`src/rtl/branch_predictor.sv`:
```
// branch_predictor: direct-mapped BTB with 2-bit counters; ports: clk, reset (sync active-low), lookup_pc/lookup_opcode -> take_branch/branch_predict, update_* learn port, predict_count/mispredict_count stats (built only with BP_STATS_EN)
`ifndef ADDR_WIDTH
`define ADDR_WIDTH 16
`endif
`ifndef OP_CODE_BITS
`define OP_CODE_BITS 6
`endif
`ifndef OP_CODE_JMP
`define OP_CODE_JMP 6'b110000
`endif
module branch_predictor #(
  parameter int ENTRIES = 16,
  parameter int INDEX_BITS = 4
) (
  input  logic                     clk,
  input  logic                     reset,
  input  logic [`ADDR_WIDTH-1:0]   lookup_pc,
  input  logic [`OP_CODE_BITS-1:0] lookup_opcode,
  output logic                     take_branch,
  output logic [`ADDR_WIDTH-1:0]   branch_predict,
  input  logic                     update_valid,
  input  logic [`ADDR_WIDTH-1:0]   update_pc,
  input  logic                     update_taken,
  input  logic [`ADDR_WIDTH-1:0]   update_target,
  input  logic                     update_predicted,
  output logic [31:0]              predict_count,
  output logic [31:0]              mispredict_count
);
  localparam int AW = `ADDR_WIDTH;
  localparam int TW = AW - INDEX_BITS - 1;
  localparam logic [`OP_CODE_BITS-1:0] BR_MASK = `OP_CODE_BITS'(6'b110000);
  localparam logic [`OP_CODE_BITS-1:0] JMP = `OP_CODE_BITS'(`OP_CODE_JMP);
  logic [ENTRIES-1:0] valid;
  logic [TW-1:0] tag [ENTRIES];
  logic [AW-1:0] target [ENTRIES];
  logic [1:0] ctr [ENTRIES];
  logic [INDEX_BITS-1:0] li, ui;
  logic [TW-1:0] lt, ut;
  logic l_hit, u_hit, is_cond;
  assign li = lookup_pc[INDEX_BITS:1];
  assign lt = lookup_pc[AW-1:INDEX_BITS+1];
  assign ui = update_pc[INDEX_BITS:1];
  assign ut = update_pc[AW-1:INDEX_BITS+1];
  assign l_hit = valid[li] && tag[li] == lt;
  assign u_hit = valid[ui] && tag[ui] == ut;
  assign is_cond = (lookup_opcode & BR_MASK) == BR_MASK && lookup_opcode != JMP;
  assign take_branch = is_cond && l_hit && ctr[li][1];
  assign branch_predict = l_hit ? target[li] : '0;
  always_ff @(posedge clk) begin
    if (!reset) begin
      valid <= '0;
      for (int i = 0; i < ENTRIES; i++) begin
        tag[i] <= '0;
        target[i] <= '0;
        ctr[i] <= 2'd1;
      end
    end else if (update_valid) begin
      if (u_hit) begin
        ctr[ui] <= update_taken ? (ctr[ui] == 2'd3 ? 2'd3 : ctr[ui] + 2'd1)
                                : (ctr[ui] == 2'd0 ? 2'd0 : ctr[ui] - 2'd1);
        if (update_taken) target[ui] <= update_target;
      end else if (update_taken) begin
        valid[ui] <= 1'b1;
        tag[ui] <= ut;
        target[ui] <= update_target;
        ctr[ui] <= 2'd2;
      end
    end
  end
`ifdef BP_STATS_EN
  logic unused_bits;
  assign unused_bits = ^{lookup_pc[0], update_pc[0]};
  always_ff @(posedge clk) begin
    if (!reset) begin
      predict_count <= '0;
      mispredict_count <= '0;
    end else begin
      if (take_branch && predict_count != '1) predict_count <= predict_count + 32'd1;
      if (update_valid && update_predicted != update_taken && mispredict_count != '1)
        mispredict_count <= mispredict_count + 32'd1;
    end
  end
`else
  logic unused_bits;
  assign unused_bits = ^{lookup_pc[0], update_pc[0], update_predicted};
  assign predict_count = '0;
  assign mispredict_count = '0;
`endif
endmodule

```
`config.mk`:
```
export PLATFORM = ihp-sg13g2
export DESIGN_NAME = branch_predictor
export DESIGN_NICKNAME = d
export VERILOG_FILES = /design/src/rtl/branch_predictor.sv
export SDC_FILE = /design/constraint.sdc
export NUM_CORES = 1
export LEC_CHECK = 0
export BUFFER_PORTS_ARGS = -buffer_cell sg13g2_buf_1
export CORE_MARGIN = 24
export CORE_UTILIZATION = 45
export CTS_CLUSTER_DIAMETER = 50
export CTS_CLUSTER_SIZE = 5
export DETAILED_ROUTE_END_ITERATION = 7
export GPL_TIMING_DRIVEN = 0
export PLACE_DENSITY = 0.64
export SYNTH_ARGS = -nofsm -noshare
export SYNTH_HDL_FRONTEND = slang
export SYNTH_SLANG_ARGS = --single-unit
```
`constraint.sdc`:
```
create_clock -name clk -period 2.8 [get_ports clk]
set_input_delay 0.42 -clock clk [delete_from_list [all_inputs] [get_ports clk]]
set_output_delay 0.42 -clock clk [all_outputs]
set_load 0.01 [all_outputs]
```
==> results.yml <==
grt:
  grtUsageTotal_pct: 11.6
  gr-total-overflow: 0
  grt_pass1_wl_um: 190000
  grt_pass1_vias: 22300
  antenna_found_initial: 0
  grt_max_degree: 17
synth:
  synth.distinct_cells: 41
  synth_area_leaders: "dfrbpq_1 47%, mux4_1 15%, nand2_1 6.7%, o21ai_1 4.8%, mux2_2 3.7%"
  synth_top_area_cell: "dfrbpq_1"
  synth-seq-cells: 480
  synth-seq-area-share_pct: 46.7
  syn-cell-area_mm2: 0.0503
  yosysWarnings: 1
  synth_cells: 2541
  yosys_most_used_dff: "dfrbpq_1"
  yosysMostFrequentCell: "dfrbpq_1"
  syn_area_per_cell_um2: 19.8
  yosysTopAreaCellShare_pct: 46.7
  ys_top_cells_by_count: "480 x dfrbpq_1, 463 x nand2_1, 264 x o21ai_1"
cells_and_area:
  fin_nets: 3547
  fin_area_mm2: 0.0633
  antenna_cells_inserted: 0
  finish.utilization_pct: 57.7
  final_cells: 3523
  syn_to_final_growth_pct: 25.9
  layout-drive-gt1-share_pct: 13.3
  fill_cells: 5566
placement:
  placed_area_mm2: 0.0562
  place_congestion: 0.499
  placed_cells: 3351
  io_buffers: 42
  dp_hpwl_um: 108000
setup_path:
  arrival_ns: 2.32
  cp.required_ns: 2.38
  cp-start-kind: "input pin"
  cp_max_fo: 8
  cp-end-kind: "output port"
  critPathKind: "input pin to output port"
  rrSetupSlack_ns: 0.32
clock_network:
  htreeDepth: 4
  cts_buffers: 121
  cts-root-buf: "buf_16"
  clock_sinks: 480
  clock_path_buffers: 3
  cts_hold_buffers: 0
  cts_tree: "built"
  cts.clk_slew.worst_paths_ns: 0.02
  insertion_delay_ns: 0.36
die:
  die_y_um: 382
  nWellTaps: 0
  floorplan.die.width_um: 382
  start_util_pct: 45.8
  ios: 140
  die_area_mm2: 0.146
  core-area_mm2: 0.110
  fp-row-count: 87
drt:
  drt_iter0_markers: 1514
  finalWirelength_um: 133000
  vias_per_cell: 6.26
  drc: 0
  via_count: 22100
  ant_nets: 0
  wl_per_cell_um: 37.9
  drtPass1Iterations: 5
timing:
  setup_viol: 0
  hold_ws_ns: 0.285
  fanout_violations: 1
  tightest_slew_ns: 0.461
  rsz0062_at_grt: "yes"
  slew_viol_final: 0
  relSlewSlack_pct: 81.6
  clock.fmax_mhz: 365
  finalHoldViolCount: 0
  finalCritPeriodShare_pct: 97.9
  tns_ns: 0
  period_needed_ns: 2.74
  clock_skew_ns: 0.0212
status:
  status: "finished with violations"
  violations: "max-fanout violations"
pwr:
  ir_drop_mv: 13.9
  p_leak_nw: 3380
  powerDensity_mw_per_mm2: 318
flow_run:
  cap_violations: 0
hold_path:
  hold_path_class: "register to register"
-- per-layer routing --
layer | GRT usage, % | wire length, um
Metal5 | 0.101 | 497
Metal2 | 27.0 | 65200
Metal4 | 0.293 | 5470
Metal3 | 19.8 | 62200
-- path summary, 6_finish.rpt --
path | start | endpoint | depth (start not counted)
setup / recovery | lookup_pc[2] | branch_predict[12] | 14
hold / removal | target[2][6] | target[2][6] | 2
setup reg to reg | tag[2][5] | tag[10][8] | 14
hold reg to reg | target[2][6] | target[2][6] | 2
-- kinds of logic (layout without fill, tap and decap cells) --
group | Yosys count | in the layout | synth area share [%]
muxes | 349 | 349 | 20.9
xor gates and xnor gates | 23 | 23 | 0.663
DFF | 480 | 480 | 46.7
buffers and inverters | 399 | 839 | 9.17
other | 2 | 544 | 0.0288
AOI/OAI and AO/OA | 417 | 417 | 8.32
and+or+nand+nor | 871 | 871 | 14.2
-- layout by cell type (no fill, tap or decap), types with 72 or more instances in the layout --
cell	n
a21o_1	72
and2_1	128
buf_1	436
buf_16	151
buf_8	93
dfrbpq_1	480
mux2_2	94
mux4_1	202
nand2_1	463
o21ai_1	264
tiehi	480
-- metrics by stage --
step	worst slack [ns]	total power, mW
after floorplan	0.395	10.3
after global routing	-0.0152	20.5
final	0.0594	20.1
after global placement	-0.486	10.6
after detailed placement	-1.62	10.7
after CTS	0.000773	20.1
-- sequential cells by signal, summed over array words and instances, names as in the netlist --
name    flops
valid      16
target    256
tag       176
ctr        32
-- report_power, final --
group / switching [mW] / internal (mW) / total, mW
sequential: 0.0369 / 9.40 / 9.43
combinational: 0.645 / 0.597 / 1.24
clock: 2.75 / 6.72 / 9.47
total: 3.43 / 16.7 / 20.1
-- repair_timing --
item,CTS,global route
setup endpoints to repair,495,150
setup buffers,4,10
resized for setup,138,58
pin swaps,8,6
-- critical path, cell delays in order --
cell and delay [ns]:
buf_2 0.09, buf_2 0.15, buf_8 0.12, buf_2 0.13, buf_8 0.13, mux4_1 0.24
xnor2_1 0.23, and4_1 0.22, nand3_1 0.11, buf_8 0.13, buf_8 0.09, buf_16 0.08
nor2b_2 0.06, buf_2 0.10
-- cell type report --
| class | instances | area [um2] | area share (%) |
|---|---|---|---|
| plain buffers | 357 | 4560 | 7.20 |
| inverters | 42 | 245 | 0.387 |
| multi-input cells | 1660 | 22200 | 35.1 |
| flip-flops and latches | 480 | 23500 | 37.1 |
| tie cells | 544 | 3950 | 6.23 |
| clock inverters | 28 | 169 | 0.266 |
| clock buffers | 130 | 5880 | 9.27 |
| repair buffers | 282 | 2800 | 4.41 |
Note: power is estimated with default switching activity, not from simulation.
